File: src/rtl/mips_ctrl_pkg.sv
// Shared definitions for the multi-cycle MIPS control FSM: state encodings,
// opcodes, datapath select codes and the packed control word.
package mips_ctrl_pkg;

  localparam int unsigned OPCODE_W = 6;

  typedef enum logic [3:0] {
    S_FETCH    = 4'd0,
    S_DECODE   = 4'd1,
    S_MEMADR   = 4'd2,
    S_MEMRD    = 4'd3,
    S_MEMWB    = 4'd4,
    S_MEMWR    = 4'd5,
    S_EXECUTE  = 4'd6,
    S_ALUWB    = 4'd7,
    S_BRANCH   = 4'd8,
    S_ADDIEXEC = 4'd9,
    S_ADDIWB   = 4'd10,
    S_JUMP     = 4'd11
  } state_e;

  localparam logic [OPCODE_W-1:0] OP_RTYPE = 6'h00;
  localparam logic [OPCODE_W-1:0] OP_J     = 6'h02;
  localparam logic [OPCODE_W-1:0] OP_BEQ   = 6'h04;
  localparam logic [OPCODE_W-1:0] OP_ADDI  = 6'h08;
  localparam logic [OPCODE_W-1:0] OP_LW    = 6'h23;
  localparam logic [OPCODE_W-1:0] OP_SW    = 6'h2B;

  localparam logic [1:0] ALU_OP_ADD   = 2'b00;
  localparam logic [1:0] ALU_OP_SUB   = 2'b01;
  localparam logic [1:0] ALU_OP_FUNCT = 2'b10;

  localparam logic [1:0] ALUSRCB_B     = 2'b00;
  localparam logic [1:0] ALUSRCB_FOUR  = 2'b01;
  localparam logic [1:0] ALUSRCB_IMM   = 2'b10;
  localparam logic [1:0] ALUSRCB_IMMSH = 2'b11;

  localparam logic [1:0] PCSRC_ALU    = 2'b00;
  localparam logic [1:0] PCSRC_ALUOUT = 2'b01;
  localparam logic [1:0] PCSRC_JUMP   = 2'b10;

  typedef struct packed {
    logic       pc_write;
    logic       branch;
    logic       iord;
    logic       mem_write;
    logic       ir_write;
    logic       reg_dst;
    logic       mem_to_reg;
    logic       reg_write;
    logic       alu_src_a;
    logic [1:0] alu_src_b;
    logic [1:0] alu_op;
    logic [1:0] pc_src;
  } ctrl_t;

  function automatic logic is_legal_op(input logic [OPCODE_W-1:0] op);
    case (op)
      OP_RTYPE, OP_J, OP_BEQ, OP_ADDI, OP_LW, OP_SW: return 1'b1;
      default:                                       return 1'b0;
    endcase
  endfunction

endpackage

File: src/rtl/mips_multicycle_ctrl_if.sv
// Controller <-> datapath bundle. mem_ready exists only when
// MIPS_CTRL_MEM_WAIT_EN is defined.
interface mips_multicycle_ctrl_if;
  import mips_ctrl_pkg::*;

  logic [OPCODE_W-1:0] opcode;
`ifdef MIPS_CTRL_MEM_WAIT_EN
  logic                mem_ready;
`endif
  logic                pc_write;
  logic                branch;
  logic                iord;
  logic                mem_write;
  logic                ir_write;
  logic                reg_dst;
  logic                mem_to_reg;
  logic                reg_write;
  logic                alu_src_a;
  logic [1:0]          alu_src_b;
  logic [1:0]          alu_op;
  logic [1:0]          pc_src;
  logic                illegal_op;

  // Datapath side drives the opcode (and memory ready) and consumes controls.
  modport master (
`ifdef MIPS_CTRL_MEM_WAIT_EN
    output mem_ready,
`endif
    output opcode,
    input  pc_write, branch, iord, mem_write, ir_write, reg_dst,
    input  mem_to_reg, reg_write, alu_src_a, alu_src_b, alu_op, pc_src,
    input  illegal_op
  );

  modport slave (
`ifdef MIPS_CTRL_MEM_WAIT_EN
    input  mem_ready,
`endif
    input  opcode,
    output pc_write, branch, iord, mem_write, ir_write, reg_dst,
    output mem_to_reg, reg_write, alu_src_a, alu_src_b, alu_op, pc_src,
    output illegal_op
  );

endinterface

File: src/rtl/mips_ctrl_decode.sv
// Pure Moore output table: maps the FSM state to the datapath control word.
module mips_ctrl_decode
  import mips_ctrl_pkg::*;
(
  input  state_e state_i,
  output ctrl_t  ctrl_o
);

  always_comb begin
    ctrl_o = '0;
    case (state_i)
      S_FETCH: begin
        ctrl_o.ir_write  = 1'b1;
        ctrl_o.pc_write  = 1'b1;
        ctrl_o.alu_src_b = ALUSRCB_FOUR;
      end
      S_DECODE:   ctrl_o.alu_src_b = ALUSRCB_IMMSH;
      S_MEMADR: begin
        ctrl_o.alu_src_a = 1'b1;
        ctrl_o.alu_src_b = ALUSRCB_IMM;
      end
      S_MEMRD:    ctrl_o.iord = 1'b1;
      S_MEMWB: begin
        ctrl_o.mem_to_reg = 1'b1;
        ctrl_o.reg_write  = 1'b1;
      end
      S_MEMWR: begin
        ctrl_o.iord      = 1'b1;
        ctrl_o.mem_write = 1'b1;
      end
      S_EXECUTE: begin
        ctrl_o.alu_src_a = 1'b1;
        ctrl_o.alu_op    = ALU_OP_FUNCT;
      end
      S_ALUWB: begin
        ctrl_o.reg_dst   = 1'b1;
        ctrl_o.reg_write = 1'b1;
      end
      S_BRANCH: begin
        ctrl_o.alu_src_a = 1'b1;
        ctrl_o.alu_op    = ALU_OP_SUB;
        ctrl_o.pc_src    = PCSRC_ALUOUT;
        ctrl_o.branch    = 1'b1;
      end
      S_ADDIEXEC: begin
        ctrl_o.alu_src_a = 1'b1;
        ctrl_o.alu_src_b = ALUSRCB_IMM;
      end
      S_ADDIWB:   ctrl_o.reg_write = 1'b1;
      S_JUMP: begin
        ctrl_o.pc_write = 1'b1;
        ctrl_o.pc_src   = PCSRC_JUMP;
      end
      default:    ctrl_o = '0;
    endcase
  end

endmodule

File: src/rtl/mips_multicycle_ctrl.sv
// Main multi-cycle MIPS control FSM. Define MIPS_CTRL_MEM_WAIT_EN to stall
// FETCH/MEMRD/MEMWR on mem_ready.
module mips_multicycle_ctrl
  import mips_ctrl_pkg::*;
#(
  parameter int unsigned        STATE_W     = 4,
  parameter logic [STATE_W-1:0] RESET_STATE = 4'd0
) (
  input  logic                  clk,
  input  logic                  rst,
  mips_multicycle_ctrl_if.slave ctrl_if,
  output logic [STATE_W-1:0]    state_o
);

  state_e state_q, state_d;
  ctrl_t  ctrl_raw, ctrl_out;
  logic   illegal;
  logic   mem_ready_w;

`ifdef MIPS_CTRL_MEM_WAIT_EN
  assign mem_ready_w = ctrl_if.mem_ready;
`else
  assign mem_ready_w = 1'b1;
`endif

  always_ff @(posedge clk) begin
    if (rst) state_q <= state_e'(RESET_STATE);
    else     state_q <= state_d;
  end

  always_comb begin
    state_d = state_q;
    case (state_q)
      S_FETCH:    if (mem_ready_w) state_d = S_DECODE;
      S_DECODE: begin
        case (ctrl_if.opcode)
          OP_LW, OP_SW: state_d = S_MEMADR;
          OP_RTYPE:     state_d = S_EXECUTE;
          OP_BEQ:       state_d = S_BRANCH;
          OP_ADDI:      state_d = S_ADDIEXEC;
          OP_J:         state_d = S_JUMP;
          default:      state_d = S_FETCH;
        endcase
      end
      S_MEMADR:   state_d = (ctrl_if.opcode == OP_SW) ? S_MEMWR : S_MEMRD;
      S_MEMRD:    if (mem_ready_w) state_d = S_MEMWB;
      S_MEMWR:    if (mem_ready_w) state_d = S_FETCH;
      S_EXECUTE:  state_d = S_ALUWB;
      S_ADDIEXEC: state_d = S_ADDIWB;
      default:    state_d = S_FETCH;
    endcase
  end

  mips_ctrl_decode u_decode (
    .state_i (state_q),
    .ctrl_o  (ctrl_raw)
  );

  // Fetch writes wait for memory so the PC advances once; reset masks everything.
  always_comb begin
    ctrl_out = ctrl_raw;
    illegal  = 1'b0;
    if (state_q == S_FETCH && !mem_ready_w) begin
      ctrl_out.pc_write = 1'b0;
      ctrl_out.ir_write = 1'b0;
    end
    if (state_q == S_DECODE) illegal = !is_legal_op(ctrl_if.opcode);
    if (rst) begin
      ctrl_out = '0;
      illegal  = 1'b0;
    end
  end

  assign ctrl_if.pc_write   = ctrl_out.pc_write;
  assign ctrl_if.branch     = ctrl_out.branch;
  assign ctrl_if.iord       = ctrl_out.iord;
  assign ctrl_if.mem_write  = ctrl_out.mem_write;
  assign ctrl_if.ir_write   = ctrl_out.ir_write;
  assign ctrl_if.reg_dst    = ctrl_out.reg_dst;
  assign ctrl_if.mem_to_reg = ctrl_out.mem_to_reg;
  assign ctrl_if.reg_write  = ctrl_out.reg_write;
  assign ctrl_if.alu_src_a  = ctrl_out.alu_src_a;
  assign ctrl_if.alu_src_b  = ctrl_out.alu_src_b;
  assign ctrl_if.alu_op     = ctrl_out.alu_op;
  assign ctrl_if.pc_src     = ctrl_out.pc_src;
  assign ctrl_if.illegal_op = illegal;

  assign state_o = rst ? '0 : STATE_W'(state_q);

endmodule

File: src/flat_wrapper.sv
// flat-port wrapper written by rule: the top's interface ports become plain ports
module mips_multicycle_ctrl_flat import mips_ctrl_pkg::*;
#(
  parameter int unsigned        STATE_W     = 4,
  parameter logic [STATE_W-1:0] RESET_STATE = 4'd0
)
  (clk, rst, state_o, ctrl_if_opcode, ctrl_if_pc_write, ctrl_if_branch, ctrl_if_iord, ctrl_if_mem_write, ctrl_if_ir_write, ctrl_if_reg_dst, ctrl_if_mem_to_reg, ctrl_if_reg_write, ctrl_if_alu_src_a, ctrl_if_alu_src_b, ctrl_if_alu_op, ctrl_if_pc_src, ctrl_if_illegal_op);
  mips_multicycle_ctrl_if ctrl_if_i ();
  input  logic clk;
  input  logic rst;
  output logic [STATE_W-1:0] state_o;
  input wire logic [$bits(ctrl_if_i.opcode)-1:0] ctrl_if_opcode;
  output wire logic [$bits(ctrl_if_i.pc_write)-1:0] ctrl_if_pc_write;
  output wire logic [$bits(ctrl_if_i.branch)-1:0] ctrl_if_branch;
  output wire logic [$bits(ctrl_if_i.iord)-1:0] ctrl_if_iord;
  output wire logic [$bits(ctrl_if_i.mem_write)-1:0] ctrl_if_mem_write;
  output wire logic [$bits(ctrl_if_i.ir_write)-1:0] ctrl_if_ir_write;
  output wire logic [$bits(ctrl_if_i.reg_dst)-1:0] ctrl_if_reg_dst;
  output wire logic [$bits(ctrl_if_i.mem_to_reg)-1:0] ctrl_if_mem_to_reg;
  output wire logic [$bits(ctrl_if_i.reg_write)-1:0] ctrl_if_reg_write;
  output wire logic [$bits(ctrl_if_i.alu_src_a)-1:0] ctrl_if_alu_src_a;
  output wire logic [$bits(ctrl_if_i.alu_src_b)-1:0] ctrl_if_alu_src_b;
  output wire logic [$bits(ctrl_if_i.alu_op)-1:0] ctrl_if_alu_op;
  output wire logic [$bits(ctrl_if_i.pc_src)-1:0] ctrl_if_pc_src;
  output wire logic [$bits(ctrl_if_i.illegal_op)-1:0] ctrl_if_illegal_op;
  assign ctrl_if_i.opcode = ctrl_if_opcode;
  assign ctrl_if_pc_write = ctrl_if_i.pc_write;
  assign ctrl_if_branch = ctrl_if_i.branch;
  assign ctrl_if_iord = ctrl_if_i.iord;
  assign ctrl_if_mem_write = ctrl_if_i.mem_write;
  assign ctrl_if_ir_write = ctrl_if_i.ir_write;
  assign ctrl_if_reg_dst = ctrl_if_i.reg_dst;
  assign ctrl_if_mem_to_reg = ctrl_if_i.mem_to_reg;
  assign ctrl_if_reg_write = ctrl_if_i.reg_write;
  assign ctrl_if_alu_src_a = ctrl_if_i.alu_src_a;
  assign ctrl_if_alu_src_b = ctrl_if_i.alu_src_b;
  assign ctrl_if_alu_op = ctrl_if_i.alu_op;
  assign ctrl_if_pc_src = ctrl_if_i.pc_src;
  assign ctrl_if_illegal_op = ctrl_if_i.illegal_op;
  mips_multicycle_ctrl #(.STATE_W(STATE_W), .RESET_STATE(RESET_STATE)) u_core (.clk(clk), .rst(rst), .ctrl_if(ctrl_if_i), .state_o(state_o));
endmodule
File: config.mk
export PLATFORM = asap7
export DESIGN_NAME = mips_multicycle_ctrl_flat
export DESIGN_NICKNAME = d
export VERILOG_FILES = /design/src/rtl/mips_ctrl_pkg.sv /design/src/rtl/mips_multicycle_ctrl_if.sv /design/src/rtl/mips_ctrl_decode.sv /design/src/rtl/mips_multicycle_ctrl.sv /design/src/flat_wrapper.sv
export SDC_FILE = /design/constraint.sdc
export NUM_CORES = 1
export LEC_CHECK = 0
export BUFFER_PORTS_ARGS = -buffer_cell BUFx2_ASAP7_75t_R
export CAP_MARGIN = 20
export CORE_MARGIN = 0.5
export CORE_UTILIZATION = 50
export CORNER = TC
export DETAILED_ROUTE_END_ITERATION = 12
export PLACE_DENSITY = 0.86
export SYNTH_ARGS = -nofsm -noshare
export SYNTH_HDL_FRONTEND = slang
export SYNTH_SLANG_ARGS = --single-unit
export TNS_END_PERCENT = 50
File: constraint.sdc
# times in ps, capacitances in fF
create_clock -name clk -period 340 [get_ports clk]
set_clock_uncertainty 20 [all_clocks]
set_input_delay 17 -clock clk [delete_from_list [all_inputs] [get_ports clk]]
set_output_delay 17 -clock clk [all_outputs]
set_load 1 [all_outputs]
==> results.py <==
metrics = {
    "outcome": {
        "status": "complete, no violations",
    },
    "cells_and_area": {
        "largest_reg_flops": 4,
        "layout_commonest_cell": "BUFx2",
        "mostFrequentLayoutCells": "BUFx2, NOR2x1, AND4x1",
        "syn2layout_area_growth_pct": 25.6,
        "largest-register": "u_core.state_q",
        "final_net_count": 107,
        "drive_above_1_share_pct": 55.7,
        "final_area_um2": 11.0,
        "diodes": 0,
        "top_regs": "u_core.state_q: 4 flops",
        "fin_util_pct": 66.3,
        "nFillCells": 111,
    },
    "cts": {
        "ctsHoldBuffers": 0,
        "insertion_delay_ps": 34,
        "cts_resized": 0,
        "cts_setup_buffers": 0,
        "numCtsBuffers": 3,
        "clk_pin_slew_worst_paths_ps": 10,
        "cts_sinks": 4,
        "clock_path_buffers": 2,
        "ctsRootBufferMaster": "BUFx2",
        "cts_tree": "built",
        "htree_levels": 1,
    },
    "timing": {
        "tightest_slew_ps": 146,
        "fmax_mhz": 3280,
        "postLayoutSetupSlackWorst_ps": 35.1,
        "finalHoldViolations": 0,
        "slew-limit-headroom_pct": 54.4,
        "timing.final.max_slew_violations": 0,
        "finalCriticalPeriod_ps": 305,
        "period_share_pct": 89.7,
        "finalSetupViolCount": 0,
        "tns_ps": 0,
        "rsz0062_at_grt": "false",
    },
    "detailed_routing": {
        "wl_m4_um": 12,
        "via_per_inst": 6.06,
        "wl_um": 175,
        "drtIter0Drc": 1,
        "drc": 0,
        "ant_nets": 0,
        "dr_total_vias": 769,
        "wl_per_cell_um": 1.38,
        "wl_m3_um": 96,
        "firstDrtPassIters": 3,
        "wl_m2_um": 58,
    },
    "floorplanning": {
        "die_x_um": 5.19,
        "die_area_um2": 26.9,
        "ios": 28,
        "die_h_um": 5.19,
        "rows": 15,
        "core_um2": 16.6,
        "start_util_pct": 52.8,
    },
    "pwr": {
        "internal-power_uw": 31.6,
        "peakVddDrop_mv": 1.04,
        "p_leak_nw": 10.5,
        "fin_total_pwr_uw": 46.6,
        "p_sw_share_pct": 32.3,
        "power_switching_uw": 15.1,
        "cellPowerDensity_mw_per_mm2": 4230,
        "seq_power_share_pct": 35.7,
        "power.clock.fraction_pct": 31.1,
        "pwr-share-comb_pct": 33.2,
    },
    "setup_path": {
        "critPathArrivalTime_ps": 268,
        "reg2reg_depth": 4,
        "worstReg2RegStart": "u_core.state_q[1]$_SDFF_PP0_",
        "critical_path_class": "reg2out",
        "endpoint_kind": "primary output",
        "cp_common_cell": "AND3x1",
        "regToRegSetupSlack_ps": 70,
        "path_delay_family": "flip-flops",
        "r2r_end": "u_core.state_q[2]$_SDFF_PP0_",
        "path_buf_inv": 2,
        "crit_chain": "CKINVDCx12 -> AND3x1 -> AO21x1 -> AND3x1 -> BUFx2",
        "crit_path_max_fanout": 10,
        "startpoint_type": "flop",
        "crit_required_ps": 303,
        "critical_path.slowest_cell": "DFFHQNx1",
        "cpPeakStageDelay_ps": 103,
    },
    "global_routing": {
        "grt_pass1_wl_um": 300,
        "grt_start_max_net_pins": 14,
        "gr-total-overflow": 0,
        "grt_usage_pct": 8.41,
        "grt_pass1_vias": 757,
    },
    "worst_hold_path": {
        "holdCritStartpoint": "rst",
        "min_to": "u_core.state_q[0]$_SDFF_PP0_",
        "hp-class": "in2reg",
        "whs_path_depth": 3,
    },
    "placed_design": {
        "place_ws_ps": 67.4,
        "post_dp_cell_area_um2": 10.8,
        "dp_hpwl_um": 142,
        "portBuffers": 27,
        "gp_congestion": 0.485,
    },
    "logic_synthesis": {
        "yosysUniqueCellTypes": 36,
        "synth_nets": 81,
        "syn_area_um2": 8.78,
        "seq_area_frac_synth_pct": 13.3,
        "ys_ff_latch": 4,
        "syn_avg_cell_area_um2": 0.120,
        "async_flop_share_pct": 0,
        "synthFlopType": "DFFHQNx1",
        "postSynthCellCount": 73,
        "yosysWarnings": 1,
    },
    "flow_run": {
        "drv_cap": 0,
    },
}
logic make-up (layout without fill, tap and decap cells):
kind of cell,count (synthesis),in the layout,synth area share [%]
buffers and inverters,14,38,18.1
and+or+nand+nor,37,37,43.7
DFF,4,4,13.3
xor gates and xnor gates,3,3,5.65
AOI/OAI and AO/OA,15,15,19.3
metrics by stage:
step	cells	hold slack [ps]
2_1_floorplan	73	7.24
3_3_place_gp	124	41.0
3_5_place_dp	124	41.1
4_1_cts	127	4.74
5_1_grt	127	5.64
6_report	127	4.93
synthesized netlist by cell type (2+ instances only):
library cell / instances / share of area [%]
NOR3x1: 2 / 3.7
DFFHQNx1: 4 / 13
INVx1: 4 / 2.0
OR2x2: 2 / 2.0
BUFx2: 2 / 1.7
OA21x2: 2 / 2.3
OR3x1: 4 / 4.0
BUFx6f: 2 / 3.3
AO21x1: 5 / 5.0
AND2x2: 3 / 3.0
NOR2x1: 7 / 7.0
AND3x1: 3 / 3.0
OA211x2: 4 / 5.3
AND4x2: 2 / 2.7
AND4x1: 6 / 7.0
per-layer routing:
layer	global-route usage, %	part of all wire, %
M2	16.4	33
M3	18.4	55
M4	1.90	6.9
M5	3.94	4.0
M6	0	0
M7	0	0
worst reg2reg max path, stage by stage (launching register included):
cell and delay, ps:
DFFHQNx1 110, NAND2x2 29, OR5x1 55, NOR3x1 17, OA211x2 28
power groups by stage:
stage / Sequential, mW / Combinational [mW] / Clock, mW
CTS: 0.0166 / 0.0155 / 0.0144
global route: 0.0167 / 0.0161 / 0.0154
global placement: 0.0169 / 0.0152 / 0
detailed placement: 0.0169 / 0.0155 / 0
finish: 0.0166 / 0.0155 / 0.0145
floorplan: 0.0155 / 0.0127 / 0
layout make-up:
class                           count  area (µm²)  share of cell area [%]
Clock buffer                        3       0.219                    1.98
Inverter                            7       0.685                    6.22
Multi-Input combinational cell     55        6.02                    54.6
Sequential cell                     4        1.17                    10.6
Tap cell                           30       0.875                    7.94
Timing Repair Buffer               28        2.06                    18.7
how the worst max path moves through the flow:
stage / slack, ps / end / depth (start not counted) / start
floorplan: 114 / u_core.state_q[2]$_SDFF_PP0_ / 5 / u_core.state_q[1]$_SDFF_PP0_
global placement: 72 / u_core.state_q[2]$_SDFF_PP0_ / 4 / u_core.state_q[1]$_SDFF_PP0_
detailed placement: 67 / u_core.state_q[2]$_SDFF_PP0_ / 4 / u_core.state_q[1]$_SDFF_PP0_
CTS: 36 / ctrl_if_pc_write / 4 / u_core.state_q[1]$_SDFF_PP0_
global route: 28 / ctrl_if_pc_write / 4 / u_core.state_q[1]$_SDFF_PP0_
finish: 35 / ctrl_if_alu_src_b[1] / 5 / u_core.state_q[1]$_SDFF_PP0_
Power figures use the tool's default switching activity.
